### src/rtl/s_axi_lite_regfile_v2.sv
// ---------------------------------------------------------------------------
// s_axi_lite_regfile_v2
//   AXI4-Lite slave register file: REG_NUM byte-strobed RW control words
//   followed by STS_NUM read-only status words in the word address map.
//   Writes to RO or unmapped words and reads of unmapped words return SLVERR.
//   Read and write channels run independent FSMs, with one transaction
//   outstanding per channel. Every READY/VALID is a flop.
//
// Build option:
//   AXIL_REGFILE_STS_RDCLR_EN  status words become sticky (|= sts_in every
//                              cycle) and are cleared by an accepted read;
//                              a bit set by sts_in on that same edge stays set.
//                              When undefined, status reads sample sts_in
//                              directly at the AR handshake.
//
// Ports:
//   S_AXI_ACLK / S_AXI_ARESET   clock, async active-high reset
//   S_AXI_AW* / W* / B*         write address / data / response channels
//   S_AXI_AR* / R*              read address / data channels
//   reg_out                     flattened RW words, word k at [k*DW +: DW]
//   reg_wr_pulse                one-cycle strobe per committed RW word
//   sts_in                      flattened status inputs (S_AXI_ACLK domain)
// ---------------------------------------------------------------------------

// One RW control word: byte-strobed update plus a commit strobe.
module s_axi_lite_regfile_v2_word #(
  parameter int DW = 32
) (
  input  logic          clk_i,
  input  logic          rst_i,
  input  logic          we_i,
  input  logic [DW/8-1:0] wstrb_i,
  input  logic [DW-1:0] wdata_i,
  output logic [DW-1:0] q_o,
  output logic          pulse_o
);
  logic [DW-1:0] word_q;
  logic          pulse_q;

  always_ff @(posedge clk_i or posedge rst_i) begin
    if (rst_i) begin
      word_q  <= '0;
      pulse_q <= 1'b0;
    end else begin
      pulse_q <= we_i;
      if (we_i) begin
        for (int b = 0; b < DW/8; b++) begin
          if (wstrb_i[b]) word_q[b*8 +: 8] <= wdata_i[b*8 +: 8];
        end
      end
    end
  end

  assign q_o     = word_q;
  assign pulse_o = pulse_q;
endmodule

module s_axi_lite_regfile_v2 #(
  parameter int          REG_NUM            = 8,
  parameter int          STS_NUM            = 4,
  parameter int          C_S_AXI_DATA_WIDTH = 32,
  parameter int          C_S_AXI_ADDR_WIDTH = 8,
  parameter logic [31:0] ERR_RDATA          = 32'hAAAA_5555
) (
  input  logic                                  S_AXI_ACLK,
  input  logic                                  S_AXI_ARESET,
  // write address
  input  logic [C_S_AXI_ADDR_WIDTH-1:0]         S_AXI_AWADDR,
  input  logic [2:0]                            S_AXI_AWPROT,
  input  logic                                  S_AXI_AWVALID,
  output logic                                  S_AXI_AWREADY,
  // write data
  input  logic [C_S_AXI_DATA_WIDTH-1:0]         S_AXI_WDATA,
  input  logic [C_S_AXI_DATA_WIDTH/8-1:0]       S_AXI_WSTRB,
  input  logic                                  S_AXI_WVALID,
  output logic                                  S_AXI_WREADY,
  // write response
  output logic [1:0]                            S_AXI_BRESP,
  output logic                                  S_AXI_BVALID,
  input  logic                                  S_AXI_BREADY,
  // read address
  input  logic [C_S_AXI_ADDR_WIDTH-1:0]         S_AXI_ARADDR,
  input  logic [2:0]                            S_AXI_ARPROT,
  input  logic                                  S_AXI_ARVALID,
  output logic                                  S_AXI_ARREADY,
  // read data
  output logic [C_S_AXI_DATA_WIDTH-1:0]         S_AXI_RDATA,
  output logic [1:0]                            S_AXI_RRESP,
  output logic                                  S_AXI_RVALID,
  input  logic                                  S_AXI_RREADY,
  // fabric side
  output logic [REG_NUM*C_S_AXI_DATA_WIDTH-1:0] reg_out,
  output logic [REG_NUM-1:0]                    reg_wr_pulse,
  input  logic [STS_NUM*C_S_AXI_DATA_WIDTH-1:0] sts_in
);
  localparam int DW       = C_S_AXI_DATA_WIDTH;
  localparam int ADDR_LSB = $clog2(DW/8);
  localparam int IDX_W    = C_S_AXI_ADDR_WIDTH - ADDR_LSB;
  localparam logic [DW-1:0] ERR_WORD = DW'(ERR_RDATA);
  localparam logic [1:0] RESP_OKAY   = 2'b00;
  localparam logic [1:0] RESP_SLVERR = 2'b10;

  typedef enum logic [1:0] { W_IDLE, W_COMMIT, W_RESP } wr_state_e;
  typedef enum logic       { R_IDLE, R_RESP }           rd_state_e;

  logic clk, rst;
  assign clk = S_AXI_ACLK;
  assign rst = S_AXI_ARESET;

  // Protection bits and sub-word address bits carry no meaning here.
  logic unused_ok;
  assign unused_ok = ^{S_AXI_AWPROT, S_AXI_ARPROT,
                       S_AXI_AWADDR[ADDR_LSB-1:0], S_AXI_ARADDR[ADDR_LSB-1:0]};

  // -------------------------------------------------------------------------
  // Write channel
  // -------------------------------------------------------------------------
  wr_state_e           wr_state_q, wr_state_d;
  logic                aw_done_q, aw_done_d, w_done_q, w_done_d;
  logic                awready_q, awready_d, wready_q, wready_d;
  logic                bvalid_q, bvalid_d;
  logic [1:0]          bresp_q, bresp_d;
  logic [IDX_W-1:0]    widx_q;
  logic [DW-1:0]       wdata_q;
  logic [DW/8-1:0]     wstrb_q;
  logic                aw_hs, w_hs, wr_commit, wr_legal;
  logic [31:0]         widx32;

  assign aw_hs     = awready_q & S_AXI_AWVALID;
  assign w_hs      = wready_q  & S_AXI_WVALID;
  assign widx32    = 32'(widx_q);
  assign wr_legal  = widx32 < 32'(REG_NUM);
  assign wr_commit = (wr_state_q == W_COMMIT);

  always_comb begin
    wr_state_d = wr_state_q;
    aw_done_d  = aw_done_q;
    w_done_d   = w_done_q;
    bresp_d    = bresp_q;
    bvalid_d   = 1'b0;
    case (wr_state_q)
      W_IDLE: begin
        if (aw_hs) aw_done_d = 1'b1;
        if (w_hs)  w_done_d  = 1'b1;
        if (aw_done_d && w_done_d) wr_state_d = W_COMMIT;
      end
      W_COMMIT: begin
        aw_done_d  = 1'b0;
        w_done_d   = 1'b0;
        bresp_d    = wr_legal ? RESP_OKAY : RESP_SLVERR;
        wr_state_d = W_RESP;
      end
      W_RESP: begin
        // BVALID rises one cycle after the commit edge and drops on handshake.
        bvalid_d = !(bvalid_q && S_AXI_BREADY);
        if (bvalid_q && S_AXI_BREADY) wr_state_d = W_IDLE;
      end
      default: wr_state_d = W_IDLE;
    endcase
    awready_d = (wr_state_d == W_IDLE) && !aw_done_d;
    wready_d  = (wr_state_d == W_IDLE) && !w_done_d;
  end

  always_ff @(posedge clk or posedge rst) begin
    if (rst) begin
      wr_state_q <= W_IDLE;
      aw_done_q  <= 1'b0;
      w_done_q   <= 1'b0;
      awready_q  <= 1'b0;
      wready_q   <= 1'b0;
      bvalid_q   <= 1'b0;
      bresp_q    <= RESP_OKAY;
      widx_q     <= '0;
      wdata_q    <= '0;
      wstrb_q    <= '0;
    end else begin
      wr_state_q <= wr_state_d;
      aw_done_q  <= aw_done_d;
      w_done_q   <= w_done_d;
      awready_q  <= awready_d;
      wready_q   <= wready_d;
      bvalid_q   <= bvalid_d;
      bresp_q    <= bresp_d;
      if (aw_hs) widx_q <= S_AXI_AWADDR[C_S_AXI_ADDR_WIDTH-1:ADDR_LSB];
      if (w_hs) begin
        wdata_q <= S_AXI_WDATA;
        wstrb_q <= S_AXI_WSTRB;
      end
    end
  end

  assign S_AXI_AWREADY = awready_q;
  assign S_AXI_WREADY  = wready_q;
  assign S_AXI_BVALID  = bvalid_q;
  assign S_AXI_BRESP   = bresp_q;

  // -------------------------------------------------------------------------
  // RW control words
  // -------------------------------------------------------------------------
  logic [REG_NUM-1:0][DW-1:0] reg_q;
  logic [REG_NUM-1:0]         reg_we;

  for (genvar k = 0; k < REG_NUM; k++) begin : g_word
    assign reg_we[k] = wr_commit && (widx32 == 32'(k));
    s_axi_lite_regfile_v2_word #(.DW(DW)) u_word (
      .clk_i   (clk),
      .rst_i   (rst),
      .we_i    (reg_we[k]),
      .wstrb_i (wstrb_q),
      .wdata_i (wdata_q),
      .q_o     (reg_q[k]),
      .pulse_o (reg_wr_pulse[k])
    );
  end

  assign reg_out = reg_q;

  // -------------------------------------------------------------------------
  // Status words
  // -------------------------------------------------------------------------
  logic [STS_NUM-1:0][DW-1:0] sts_in_w, sts_rd;
  logic                       ar_hs;
  logic [31:0]                ridx32;

  assign sts_in_w = sts_in;
  assign ridx32   = 32'(S_AXI_ARADDR[C_S_AXI_ADDR_WIDTH-1:ADDR_LSB]);

`ifdef AXIL_REGFILE_STS_RDCLR_EN
  logic [STS_NUM-1:0][DW-1:0] sts_q, sts_d;
  logic [STS_NUM-1:0]         sts_clr;

  // Clear-on-read happens on the AR handshake edge; new sts_in bits OR in
  // after the clear so a concurrent set is never lost.
  always_comb begin
    for (int j = 0; j < STS_NUM; j++) begin
      sts_clr[j] = ar_hs && (ridx32 == 32'(REG_NUM + j));
      sts_d[j]   = (sts_clr[j] ? '0 : sts_q[j]) | sts_in_w[j];
    end
  end

  always_ff @(posedge clk or posedge rst) begin
    if (rst) sts_q <= '0;
    else     sts_q <= sts_d;
  end

  assign sts_rd = sts_q;
`else
  assign sts_rd = sts_in_w;
`endif

  // -------------------------------------------------------------------------
  // Read channel
  // -------------------------------------------------------------------------
  rd_state_e      rd_state_q, rd_state_d;
  logic           arready_q, arready_d, rvalid_q, rvalid_d;
  logic [DW-1:0]  rdata_q, rdata_d, rd_mux;
  logic [1:0]     rresp_q, rresp_d;
  logic           rd_err;

  assign ar_hs = arready_q & S_AXI_ARVALID;

  always_comb begin
    rd_mux = ERR_WORD;
    rd_err = 1'b1;
    for (int k = 0; k < REG_NUM; k++) begin
      if (ridx32 == 32'(k)) begin
        rd_mux = reg_q[k];
        rd_err = 1'b0;
      end
    end
    for (int j = 0; j < STS_NUM; j++) begin
      if (ridx32 == 32'(REG_NUM + j)) begin
        rd_mux = sts_rd[j];
        rd_err = 1'b0;
      end
    end
  end

  // Data is captured on the handshake edge (so a write committing on that
  // same edge is not seen); RVALID follows one edge later.
  always_comb begin
    rd_state_d = rd_state_q;
    rdata_d    = rdata_q;
    rresp_d    = rresp_q;
    rvalid_d   = 1'b0;
    case (rd_state_q)
      R_IDLE: begin
        if (ar_hs) begin
          rdata_d    = rd_mux;
          rresp_d    = rd_err ? RESP_SLVERR : RESP_OKAY;
          rd_state_d = R_RESP;
        end
      end
      R_RESP: begin
        rvalid_d = !(rvalid_q && S_AXI_RREADY);
        if (rvalid_q && S_AXI_RREADY) rd_state_d = R_IDLE;
      end
      default: rd_state_d = R_IDLE;
    endcase
    arready_d = (rd_state_d == R_IDLE);
  end

  always_ff @(posedge clk or posedge rst) begin
    if (rst) begin
      rd_state_q <= R_IDLE;
      arready_q  <= 1'b0;
      rvalid_q   <= 1'b0;
      rdata_q    <= '0;
      rresp_q    <= RESP_OKAY;
    end else begin
      rd_state_q <= rd_state_d;
      arready_q  <= arready_d;
      rvalid_q   <= rvalid_d;
      rdata_q    <= rdata_d;
      rresp_q    <= rresp_d;
    end
  end

  assign S_AXI_ARREADY = arready_q;
  assign S_AXI_RVALID  = rvalid_q;
  assign S_AXI_RDATA   = rdata_q;
  assign S_AXI_RRESP   = rresp_q;
endmodule

### config.mk
export PLATFORM = asap7
export DESIGN_NAME = s_axi_lite_regfile_v2
export DESIGN_NICKNAME = d
export VERILOG_FILES = /design/src/rtl/s_axi_lite_regfile_v2.sv
export SDC_FILE = /design/constraint.sdc
export NUM_CORES = 1
export LEC_CHECK = 0
export BUFFER_PORTS_ARGS = -buffer_cell BUFx2_ASAP7_75t_R
export CORE_UTILIZATION = 40
export CORNER = WC
export CTS_BUF_LIST = BUFx16f_ASAP7_75t_R
export CTS_CLUSTER_DIAMETER = 50
export DETAILED_ROUTE_END_ITERATION = 10
export PLACE_DENSITY = 0.73
export SETUP_SLACK_MARGIN = 15.0
export SYNTH_ARGS = -nofsm -noshare
export SYNTH_HDL_FRONTEND = slang
export SYNTH_SLANG_ARGS = --single-unit
export TNS_END_PERCENT = 20
### constraint.sdc
# times in ps, capacitances in fF
create_clock -name S_AXI_ACLK -period 3130 [get_ports S_AXI_ACLK]
set_clock_uncertainty 10 [all_clocks]
set_input_delay 626 -clock S_AXI_ACLK [delete_from_list [all_inputs] [get_ports S_AXI_ACLK]]
set_output_delay 626 -clock S_AXI_ACLK [all_outputs]
set_load 3 [all_outputs]
==> results of run 1 <==
-- cell families after synthesis --
kind of cell / count (synthesis)
flops: 350
simple gates: 473
compound gates: 582
other cells: 2
buf+inv: 494
-- power groups by stage --
stage,clock network [mW],logic [mW],registers (mW)
after floorplan,0,0.111,0.127
after global placement,0,0.123,0.147
after detailed placement,0,0.124,0.147
after CTS,0.0749,0.125,0.146
after global routing,0.0780,0.130,0.148
final,0.0749,0.125,0.146
-- sequential cells by signal (all words and copies together), names as in the netlist, 2 cells and up --
| signal | count |
|---|---|
| g_word.u_word.q_o | 256 |
| wdata_q | 32 |
| wr_state_q | 2 |
| S_AXI_RDATA | 32 |
| g_word.u_word.pulse_o | 8 |
| wstrb_q | 4 |
| widx_q | 6 |
-- layout make-up --
cell class	count	area share
clock inverters	15	0.00416
inverters	347	0.0468
tie cells	352	0.0472
well taps	238	0.0213
multi-input cells	1055	0.339
flip-flops and latches	350	0.407
clock buffers	21	0.0207
repair buffers	507	0.114
-- metal layers --
| metal | part of all wire | vias to the layer above | wire length, um |
|---|---|---|---|
| M1 | - | 7350 | - |
| M2 | 0.34 | 12373 | 3070 |
| M3 | 0.47 | 2179 | 4270 |
| M4 | 0.15 | 361 | 1350 |
| M5 | 0.043 | 2 | 394 |
| M6 | 0 | 0 | 0 |
| M7 | 0 | - | 0 |
-- worst min-delay path by stage --
stage | from | end | slack (ps) | depth (start not counted)
CTS | S_AXI_RDATA[31] | S_AXI_RDATA[31] | 75 | 1
floorplan | S_AXI_RDATA[14] | S_AXI_RDATA[14] | 70 | 1
global placement | S_AXI_RDATA[17] | S_AXI_RDATA[17] | 74 | 1
detailed placement | S_AXI_RDATA[31] | S_AXI_RDATA[31] | 75 | 1
global route | S_AXI_RDATA[31] | S_AXI_RDATA[31] | 77 | 1
finish | S_AXI_RDATA[31] | S_AXI_RDATA[31] | 75 | 1
-- Yosys cell counts (2+ instances only) --
library cell	count	share of area
OA222x2_ASAP7_75t_R	10	0.0065
OR2x2_ASAP7_75t_R	11	0.0036
OR2x4_ASAP7_75t_R	2	0.00086
AO22x1_ASAP7_75t_R	39	0.019
AND2x2_ASAP7_75t_R	23	0.0075
AOI21x1_ASAP7_75t_R	13	0.0056
AOI211x1_ASAP7_75t_R	7	0.0045
OA211x2_ASAP7_75t_R	18	0.0078
AOI22x1_ASAP7_75t_R	7	0.0038
NAND2x1_ASAP7_75t_R	316	0.10
AND4x2_ASAP7_75t_R	3	0.0013
NAND3x1_ASAP7_75t_R	5	0.0030
DFFASRHQNx1_ASAP7_75t_R	350	0.49
OA21x2_ASAP7_75t_R	325	0.12
NOR2x1_ASAP7_75t_R	46	0.015
AO222x2_ASAP7_75t_R	18	0.012
BUFx3_ASAP7_75t_R	7	0.0023
AND3x1_ASAP7_75t_R	7	0.0023
OAI21x1_ASAP7_75t_R	7	0.0030
INVx1_ASAP7_75t_R	345	0.056
BUFx5_ASAP7_75t_R	2	0.00086
AO221x1_ASAP7_75t_R	40	0.022
NOR3x1_ASAP7_75t_R	2	0.0012
AND4x1_ASAP7_75t_R	7	0.0026
OR4x1_ASAP7_75t_R	20	0.0076
AO32x1_ASAP7_75t_R	23	0.0099
OR5x1_ASAP7_75t_R	4	0.0017
AO31x2_ASAP7_75t_R	3	0.0026
OR3x1_ASAP7_75t_R	23	0.0075
INVx2_ASAP7_75t_R	2	0.00043
AOI221x1_ASAP7_75t_R	12	0.0091
OA22x2_ASAP7_75t_R	11	0.0059
BUFx6f_ASAP7_75t_R	7	0.0038
AO21x1_ASAP7_75t_R	49	0.016
BUFx2_ASAP7_75t_R	131	0.035
-- layout by cell type (no fill, tap or decap), drive strengths merged, types with 5 or more instances in the layout --
cell type	synthesis	layout
BUF	147	528
AND4	10	10
TIEHI	1	350
OA211	18	18
OA222	10	10
AO22	39	39
AOI22	7	7
OR2	13	13
INV	347	360
OR4	21	21
OAI21	7	7
NAND3	5	5
AO32	23	23
OR3	23	23
DFFASRHQN	350	350
AND3	7	7
AOI21	13	13
AO222	18	18
OA21	325	325
NOR2	46	46
NAND2	316	316
AO21	49	49
AOI211	7	7
AO221	40	40
AND2	23	23
OA22	11	11
AOI221	12	12
-- worst register-to-register path, stage delays in order (launching register included) --
cell                     delay (ps)
DFFASRHQNx1_ASAP7_75t_R          98
INVx1_ASAP7_75t_R                34
OR5x1_ASAP7_75t_R                83
OR3x1_ASAP7_75t_R               100
NOR2x1_ASAP7_75t_R              144
OA21x2_ASAP7_75t_R               83
-- per-stage QoR --
| stage | utilization | std cells |
|---|---|---|
| after detailed placement | 0.478 | 2849 |
| after floorplan | - | 2251 |
| after CTS | 0.491 | 2885 |
| after global routing | 0.491 | 2885 |
| after global placement | 0.478 | 2849 |
| final | 0.491 | 2885 |
==> out/qor.yml, run 1 <==
result_of_the_run: "finished, violations left"
failed_checks: "slew limit"
sequential_cell_area_um2: 133
multiInputGateArea_um2: 110
area_of_the_core_um2: 665
grt.overflow.total: 0
postCtsResizedCells: 0
layout-drive-gt1-share: 0.366
synth_xor_xnor_area_share: 0
vdd_drop_max_mv: 0.520
clock-sinks: 350
via_per_inst: 7.72
timing.slew.headroom: -0.131
timing_worst_setup_path_type: "in2reg"
reg2reg_setup_slack_ps: 2545
post_synth_num_cell_types: 41
setup_violations: 0
syn_inst: 1901
path_cells: "BUFx2, INVx1, AND5x1, BUFx2, AO221x1, AOI211x1, OA211x2, AO221x1"
grt_usage: 0.134
gpl.final_weighted_congestion: 0.590
fin_ws_ps: 1896
rows: 95
synthFlopType: "DFFASRHQNx1_ASAP7_75t_R"
cts.hold.buffers_added: 0
synth_comb_area_leader: "compound AO/OA/AOI/OAI gates"
cp_num_cells: 8
final.fill_count: 3417
kind_of_cell_with_the_highest_combined_delay_on_the_critical_path: "buffers and inverters"
switching_portion_of_total_power: 0.391
path_clk_slew_ps: 23
total_power_mw: 0.346
post_layout_inst_area_um2: 326
syn-cell-area_um2: 270
worst_slew_pin_slew_ps: 362
total_switching_power_mw: 0.135
path_buf_inv: 3
grt_first_pass_wirelength_um: 12700
asyncSetResetFlopFracSynth: 1.00
clk_latency_worst_skew_pair_ps: 105
dp_worst_setup_slack_ps: 1810
holdWs_ps: 75.2
dp_hpwl_um: 6650
ys_seq_elements: 350
cts_buffers: 21
timing.critical_path.arrival_ps: 1312
grt_most_used_layer: "M2"
number_of_maximum_capacitance_violations: 0
global_route.usage.m4: 0.0429
final.setup.tns_ps: 0
critical_path.reg2reg.startpoint: "wr_state_q[1]"
part_of_the_total_power_dissipated_in_combinational_logic: 0.362
routed_antenna_nets: 0
synth-compound-area-share: 0.250
grt_pass1_vias: 19390
synth-seq-area-share: 0.492
area_delta_synth_final_pct: 20.9
die_y_um: 28.0
clockRootBuffer: "BUFx16f_ASAP7_75t_R"
max_freq_ghz: 0.810
io_pins: 498
via_count: 22265
post_synth_and_or_nand_nor_area_fraction: 0.159
htree_levels: 1
cts_max_path_buffers: 3
postSynthAreaPerCell_um2: 0.142
layout.nets: 2827
critPathCaptureType: "register"
pwr-share-clk: 0.216
cp.required_ps: 3207
number_of_failing_hold_endpoints_at_the_final_stage: 0
slowest_stage: "AND5x1_ASAP7_75t_R"
post-route-min-period_ps: 1234
die_w_um: 28.0
power.leakage_nw: 3570
synth_fa_ha_area_frac: 0
detail_route.drc_violations: 0
worst_r2r_path_depth: 5
startpoint_type: "primary input"
synth-warning-count: 1
port_buffers: 485
p_seq_frac: 0.422
cp-startpoint: "S_AXI_ARADDR[3]"
cts_tree: "built"
grt_use_m2: 0.312
effective_utilization_at_floorplan: 0.406
p_per_area_nw_per_um2: 1060
min_period_over_period: 0.394
die_area_um2: 782
wl_per_cell_um: 3.15
drtPass1Iterations: 6
grt.m3_usage: 0.268
pin_count_of_the_biggest_net_entering_global_routing: 82
crit_path_end: "S_AXI_RDATA[19]"
power_report.internal_total_mw: 0.207
drt_wl_total_um: 9090
drt_initial_violations: 530
reg_to_reg_endpoint: "g_word[5].u_word.q_o[3]"
postCtsSetupRepairBufs: 0
hp-class: "reg2reg"
finalMaxSlewViolations: 41
setup_repair_after_global_routing_missed_its_margin: "false"
placed_cell_area_um2: 318
worst_path_largest_cell_delay_ps: 185
num_antenna_cells: 0
critical_path.max_fanout: 21
Power figures use the tool's default switching activity.
==> run 2: changes to the inputs <==
Settings changed: ABC_AREA set to 1, PLACE_DENSITY 0.73 to 0.75.
Clock period 3130 ps to 1090 ps, I/O delays scaled along.
==> run 2 against run 1 <==
The run now ends clean. Sequential cell count unchanged. Via count decreased by 0.94%. Setup slack got worse by 1600 ps. First-iteration DRC count increased by 7.5%. Clock power increased to 3.0 times the previous value. Sequential share of layout area decreased by 0.31 points. Hold slack got worse by 0.69 ps. Largest power group unchanged.
==> out/qor.yml, run 2 <==
result_of_the_run: "completed"  # was finished, violations left
timing.critical_path.arrival_ps: 824  # was 1312 ps
grt_pass1_vias: 19533  # was 19390
timing_worst_setup_path_type: "in2reg"  # unchanged
yosys.cell_count.top_type: "INVx1_ASAP7_75t_R"  # was DFFASRHQNx1_ASAP7_75t_R
cts_buffers: 22  # was 21
fin_ws_ps: 317  # was 1896 ps
die_y_um: 28.1  # was 28.0 um
largest_register_ffs: 256  # unchanged
area_delta_synth_final_pct: 20.3  # was 20.9%
cts.hold.buffers_added: 0  # unchanged
min_period_over_period: 0.709
synth-warning-count: 1  # unchanged
syn_inst: 1958  # was 1901
cp.required_ps: 1141  # was 3207 ps
critPathCaptureType: "register"  # unchanged
asyncSetResetFlopFracSynth: 1.00  # unchanged
cts_tree: "built"  # unchanged
grt_first_pass_wirelength_um: 12900  # was 12700 um
post_synth_num_cell_types: 39  # was 41
die_area_um2: 792  # was 782 um2
hp-class: "reg2reg"  # unchanged
via_count: 22055  # was 22265
synth_xor_xnor_area_share: 0  # unchanged
max_freq_ghz: 1.29
path_clk_slew_ps: 22  # was 23 ps
synthFlopType: "DFFASRHQNx1_ASAP7_75t_R"  # unchanged
syn-cell-area_um2: 273  # was 270 um2
postSynthAreaPerCell_um2: 0.140  # was 0.142 um2
htree_levels: 1  # unchanged
clock-sinks: 350  # unchanged
post-route-min-period_ps: 773
critical_path.max_fanout: 25  # was 21
routed_antenna_nets: 0  # unchanged
layout-drive-gt1-share: 0.257  # was 0.366
grt_usage: 0.134  # about the same
final.setup.tns_ps: 0  # unchanged
io_pins: 498  # unchanged
timing.slew.headroom: 0.159  # was -0.131
synth_common_cells: "362 x INVx1_ASAP7_75t_R, 350 x DFFASRHQNx1_ASAP7_75t_R, 294 x NOR2x1_ASAP7_75t_R"  # was 350 x DFFASRHQNx1_ASAP7_75t_R, 345 x INVx1_ASAP7_75t_R, 325 x OA21x2_ASAP7_75t_R
dp_hpwl_um: 6860  # was 6650 um
vdd_drop_max_mv: 1.31  # was 0.520 mV
synth_fa_ha_area_frac: 0  # unchanged
via_per_inst: 7.47  # was 7.72
ys_seq_elements: 350  # unchanged
holdWs_ps: 74.5  # was 75.2 ps
synth_comb_area_leader: "compound AO/OA/AOI/OAI gates"  # unchanged
effective_utilization_at_floorplan: 0.404  # was 0.406
postCtsSetupRepairBufs: 0  # unchanged
drt_initial_violations: 570  # was 530
gpl.final_weighted_congestion: 0.606  # was 0.590
layout.nets: 2889  # was 2827
num_antenna_cells: 0  # unchanged
synth-seq-area-share: 0.486  # was 0.492
p_per_area_nw_per_um2: 3010  # was 1060 nW/um2
synth-compound-area-share: 0.229  # was 0.250
synth_top_cells_by_area: "DFFASRHQNx1_ASAP7_75t_R 49%, NOR2x1_ASAP7_75t_R 9.4%, AO21x1_ASAP7_75t_R 9.3%, INVx1_ASAP7_75t_R 5.8%, BUFx2_ASAP7_75t_R 2.6%"  # was DFFASRHQNx1_ASAP7_75t_R 49%, OA21x2_ASAP7_75t_R 12%, NAND2x1_ASAP7_75t_R 10%, INVx1_ASAP7_75t_R 5.6%, BUFx2_ASAP7_75t_R 3.5%
postCtsResizedCells: 0  # unchanged
setup_violations: 0  # unchanged
cts_max_path_buffers: 3  # unchanged
number_of_failing_hold_endpoints_at_the_final_stage: 0  # unchanged
port_buffers: 485  # unchanged
detail_route.drc_violations: 0  # unchanged
startpoint_type: "primary input"  # unchanged
dp_worst_setup_slack_ps: 223  # was 1810 ps
clk_latency_worst_skew_pair_ps: 107  # was 105 ps
worst_slew_pin_slew_ps: 269  # was 362 ps
number_of_maximum_capacitance_violations: 0  # unchanged
yosysTopAreaCellShare: 0.486  # was 0.492
rows: 96  # was 95
pin_count_of_the_biggest_net_entering_global_routing: 90  # was 82
area_of_the_core_um2: 676  # was 665 um2
most_frequent_cells_in_the_layout: "508 x BUFx2_ASAP7_75t_R, 357 x INVx1_ASAP7_75t_R, 350 x DFFASRHQNx1_ASAP7_75t_R, 350 x TIEHIx1_ASAP7_75t_R, 294 x NOR2x1_ASAP7_75t_R"  # was 497 x BUFx2_ASAP7_75t_R, 350 x DFFASRHQNx1_ASAP7_75t_R, 350 x TIEHIx1_ASAP7_75t_R
finalMaxSlewViolations: 0  # was 41
grt.overflow.total: 0  # unchanged
clockRootBuffer: "BUFx16f_ASAP7_75t_R"  # unchanged
yosysTopAreaCell: "DFFASRHQNx1_ASAP7_75t_R"  # unchanged
post_synth_and_or_nand_nor_area_fraction: 0.177  # was 0.159
drt_wl_total_um: 9180  # was 9090 um
setup_repair_after_global_routing_missed_its_margin: "false"  # unchanged
power.leakage_nw: 3610  # was 3570 nW
die_w_um: 28.1  # was 28.0 um
layout.cells.most_common: "BUFx2_ASAP7_75t_R"  # unchanged
drtPass1Iterations: 4  # was 6
wl_per_cell_um: 3.11  # was 3.15 um
run 2: cell types whose count changed in the layout (fill, tap and decap cells not counted), moves of 48 or more:
cell,change
NAND2x1_ASAP7_75t_R,-263
AO21x2_ASAP7_75t_R,+48
OA21x2_ASAP7_75t_R,-294
NOR2x1_ASAP7_75t_R,+248
AND3x1_ASAP7_75t_R,+60
AO21x1_ASAP7_75t_R,+241
run 2: cell families (layout without fill, tap and decap cells):
| group | count (synthesis) | in the layout |
|---|---|---|
| AND/OR/NAND/NOR | 505 | 505 |
| AO/OA/AOI/OAI | 582 | 582 |
| buffers and inverters | 519 | 923 |
| other | 2 | 352 |
| flip-flops | 350 | 350 |
run 2: power by group:
group / switching (mW) / internal, mW
clock network: 0.111 / 0.117
logic: 0.221 / 0.140
registers: 0.0774 / 0.321
total: 0.409 / 0.578
run 2: worst paths after layout:
kind                                      start  cells past startpoint                       end  slack [ps]
min in group asynchronous          S_AXI_ARESET                      2                wdata_q[9]         157
worst max register to register    S_AXI_ARREADY                      8           S_AXI_RDATA[22]         412
worst min register to register  S_AXI_RDATA[17]                      1           S_AXI_RDATA[17]          74
max in group asynchronous          S_AXI_ARESET                      3  g_word[2].u_word.q_o[26]         670
worst min-delay path            S_AXI_RDATA[17]                      1           S_AXI_RDATA[17]          74
worst max-delay path            S_AXI_ARADDR[5]                      8           S_AXI_RDATA[24]         317
run 2: final cells by class:
class | instances | area [um2]
sequential | 350 | 133
clock buffer | 23 | 7.38
multi-input combinational | 1087 | 111
timing repair buffer | 512 | 37.5
fill | 3432 | 347
tap | 241 | 7.03
inverter | 371 | 16.6
clock inverter | 17 | 1.11
tie | 352 | 15.4
run 2: stage by stage:
step | total power, mW | instance area, um2 | utilization | instances
2_1_floorplan | 0.660 | 289 | - | 2308
3_3_place_gp | 0.757 | 320 | 0.474 | 2913
4_1_cts | 0.989 | 329 | 0.486 | 2953
6_report | 0.991 | 329 | 0.486 | 2953
3_5_place_dp | 0.763 | 320 | 0.474 | 2913
5_1_grt | 1.02 | 329 | 0.486 | 2953
run 2: routing by layer:
layer | global-route usage | wire length, um | vias to the layer above
M5 | 0.0283 | 342 | 6
M1 | - | - | 7392
M7 | 0 | 0 | -
M2 | 0.307 | 2960 | 12064
M6 | 0 | 1 | 0
M3 | 0.279 | 4450 | 2248
M4 | 0.0440 | 1430 | 345
run 2: worst max-delay path, cell delays in order:
cell and delay, ps:
BUFx2_ASAP7_75t_R 32, INVx2_ASAP7_75t_R 19, NOR2x1_ASAP7_75t_R 118, AND3x1_ASAP7_75t_R 129, BUFx2_ASAP7_75t_R 133, AO221x1_ASAP7_75t_R 87, NOR3x1_ASAP7_75t_R 31, AOI22x1_ASAP7_75t_R 27
==> run 3: changes to the inputs <==
Settings changed: ABC_AREA 1 to 0.
Clock period 1090 ps to 700 ps, I/O delays scaled along.
==> run 3 against run 2 <==
Sequential share of layout area fell by 0.14 points. Via count rose by 1.8%. Final cell count fell by 0.85%. Wire length barely moved. Non-clock buffer count rose by 38. Count of clock-buffer cells in the layout fell by 2. Critical path depth fell by 3. Clock power rose by 48%. Total power rose by 56%. Sequential power rose by 63%. Critical endpoint is now g_word[6].u_word.q_o[20].
==> out/qor.yml, run 3 (same netlist as run 1, synthesis figures left out) <==
result_of_the_run: "completed"  # unchanged
cp.required_ps: 760  # was 1141 ps
cts_tree: "built"  # unchanged
clock-sinks: 350  # unchanged
grt_usage: 0.136  # was 0.134
area_delta_synth_final_pct: 22.2  # was 20.3%
largest_register_ffs: 256  # unchanged
p_per_area_nw_per_um2: 4680  # was 3010 nW/um2
layout-drive-gt1-share: 0.377  # was 0.257
max_freq_ghz: 1.72
postCtsSetupRepairBufs: 0  # unchanged
clockRootBuffer: "BUFx16f_ASAP7_75t_R"  # unchanged
postCtsResizedCells: 0  # unchanged
finalMaxSlewViolations: 0  # unchanged
most_frequent_cells_in_the_layout: "530 x BUFx2_ASAP7_75t_R, 350 x DFFASRHQNx1_ASAP7_75t_R, 350 x TIEHIx1_ASAP7_75t_R"  # was 508 x BUFx2_ASAP7_75t_R, 357 x INVx1_ASAP7_75t_R, 350 x DFFASRHQNx1_ASAP7_75t_R, 350 x TIEHIx1_ASAP7_75t_R, 294 x NOR2x1_ASAP7_75t_R
layout.cells.most_common: "BUFx2_ASAP7_75t_R"  # unchanged
worst_slew_pin_slew_ps: 255  # was 269 ps
die_y_um: 28.0  # was 28.1 um
num_antenna_cells: 0  # unchanged
io_pins: 498  # unchanged
setup_violations: 0  # unchanged
cts.hold.buffers_added: 0  # unchanged
post-route-min-period_ps: 581
timing.slew.headroom: 0.204  # was 0.159
drt_wl_total_um: 9170  # was 9180 um
grt_pass1_vias: 19907  # was 19533
effective_utilization_at_floorplan: 0.406  # was 0.404
number_of_maximum_capacitance_violations: 0  # unchanged
detail_route.drc_violations: 0  # unchanged
timing_worst_setup_path_type: "reg2reg"  # was in2reg
pin_count_of_the_biggest_net_entering_global_routing: 76  # was 90
startpoint_type: "register"  # was primary input
area_of_the_core_um2: 665  # was 676 um2
vdd_drop_max_mv: 2.07  # was 1.31 mV
min_period_over_period: 0.831
path_clk_slew_ps: 23  # was 22 ps
hp-class: "in2async"  # was reg2reg
wl_m4_um: 1430  # about the same
grt.overflow.total: 0  # unchanged
htree_levels: 1  # unchanged
number_of_failing_hold_endpoints_at_the_final_stage: 0  # unchanged
setup_repair_after_global_routing_missed_its_margin: "false"  # unchanged
final.setup.tns_ps: 0  # unchanged
final.fill_count: 3317  # was 3432
layout.nets: 2870  # was 2889
placed_cell_area_um2: 322  # was 320 um2
rows: 95  # was 96
post_layout_inst_area_um2: 330  # was 329 um2
via_count: 22462  # was 22055
worst_r2r_path_depth: 5  # was 8
die_w_um: 28.0  # was 28.1 um
critical_path.max_fanout: 16  # was 25
m3_length_um: 4400  # was 4450 um
drt_initial_violations: 592  # was 570
cts_buffers: 21  # was 22
timing.critical_path.arrival_ps: 641  # was 824 ps
gpl.final_weighted_congestion: 0.600  # was 0.606
dp_hpwl_um: 6920  # was 6860 um
critPathCaptureType: "register"  # unchanged
wl_m2_um: 2910  # was 2960 um
via_per_inst: 7.67  # was 7.47
routed_antenna_nets: 0  # unchanged
clk_latency_worst_skew_pair_ps: 104  # was 107 ps
grt_first_pass_wirelength_um: 12900  # about the same
die_area_um2: 782  # was 792 um2
drtPass1Iterations: 4  # unchanged
power.leakage_nw: 3690  # was 3610 nW
cts_max_path_buffers: 3  # unchanged
port_buffers: 485  # unchanged
wl_per_cell_um: 3.13  # was 3.11 um
[run 3: cell count changes in the layout (fill, tap and decap cells not counted), sizes merged, moves of 15 or more]
cell / before / now
NOR2: 300 / 46
AND3: 69 / 7
AO21: 338 / 49
BUF: 535 / 571
NAND2: 81 / 316
AOI22: 35 / 7
OA211: 2 / 18
INV: 388 / 361
OAI21: 54 / 7
AO22: 21 / 39
OA21: 31 / 325
OR3: 8 / 23
AO222: 0 / 18
OR4: 1 / 21
[run 3: report_power, final]
group          internal (mW)  total, mW  switching [mW]
Combinational          0.247      0.554           0.304
Sequential             0.512      0.652           0.139
Clock                  0.168      0.338           0.170
Total                  0.927       1.54           0.612
[run 3: critical path, stage by stage, from the launching register on]
cell	delay (ps)
DFFASRHQNx1_ASAP7_75t_R	102
INVx1_ASAP7_75t_R	36
OR5x1_ASAP7_75t_R	81
OR3x1_ASAP7_75t_R	101
NOR2x1_ASAP7_75t_R	140
OA21x2_ASAP7_75t_R	71
[run 3: area by class of cell]
class / instances / area, um2 / share of cell area
clock buffers: 21 / 6.74 / 0.0204
clock inverters: 15 / 1.28 / 0.00389
multi-input cells: 1055 / 110 / 0.335
well taps: 238 / 6.94 / 0.0210
repair buffers: 550 / 40.9 / 0.124
inverters: 347 / 15.4 / 0.0467
flip-flops and latches: 350 / 133 / 0.402
tie cells: 352 / 15.4 / 0.0467
[run 3: metal layers]
layer	up-vias	part of all wire	track usage
M7	-	0	0
M6	0	0.00055	0
M5	8	0.046	0.0354
M4	359	0.16	0.0456
M3	2336	0.48	0.276
M2	12323	0.32	0.307
M1	7436	-	-
[run 3: metrics by stage]
stage          utilization  hold WS [ps]  cells  power [mW]  worst slack (ps)
2_1_floorplan            -          70.3   2251        1.05               141
3_3_place_gp         0.484          73.4   2892        1.20              56.0
3_5_place_dp         0.484          75.2   2892        1.21              47.7
4_1_cts              0.496          47.0   2928        1.54               124
5_1_grt              0.496          43.3   2928        1.59               103
6_report             0.496          42.7   2928        1.54               119
[run 3: path summary, 6_finish.rpt]
kind	startpoint	endpoint	slack, ps
max reg2reg	wr_state_q[1]	g_word[6].u_word.q_o[20]	119
max	wr_state_q[1]	g_word[6].u_word.q_o[20]	119
min reg2reg	S_AXI_RDATA[31]	S_AXI_RDATA[31]	75
max in group asynchronous	S_AXI_ARESET	widx_q[0]	411
min	S_AXI_ARESET	g_word[3].u_word.q_o[20]	43
min in group S_AXI_ACLK	S_AXI_WDATA[10]	wdata_q[10]	57
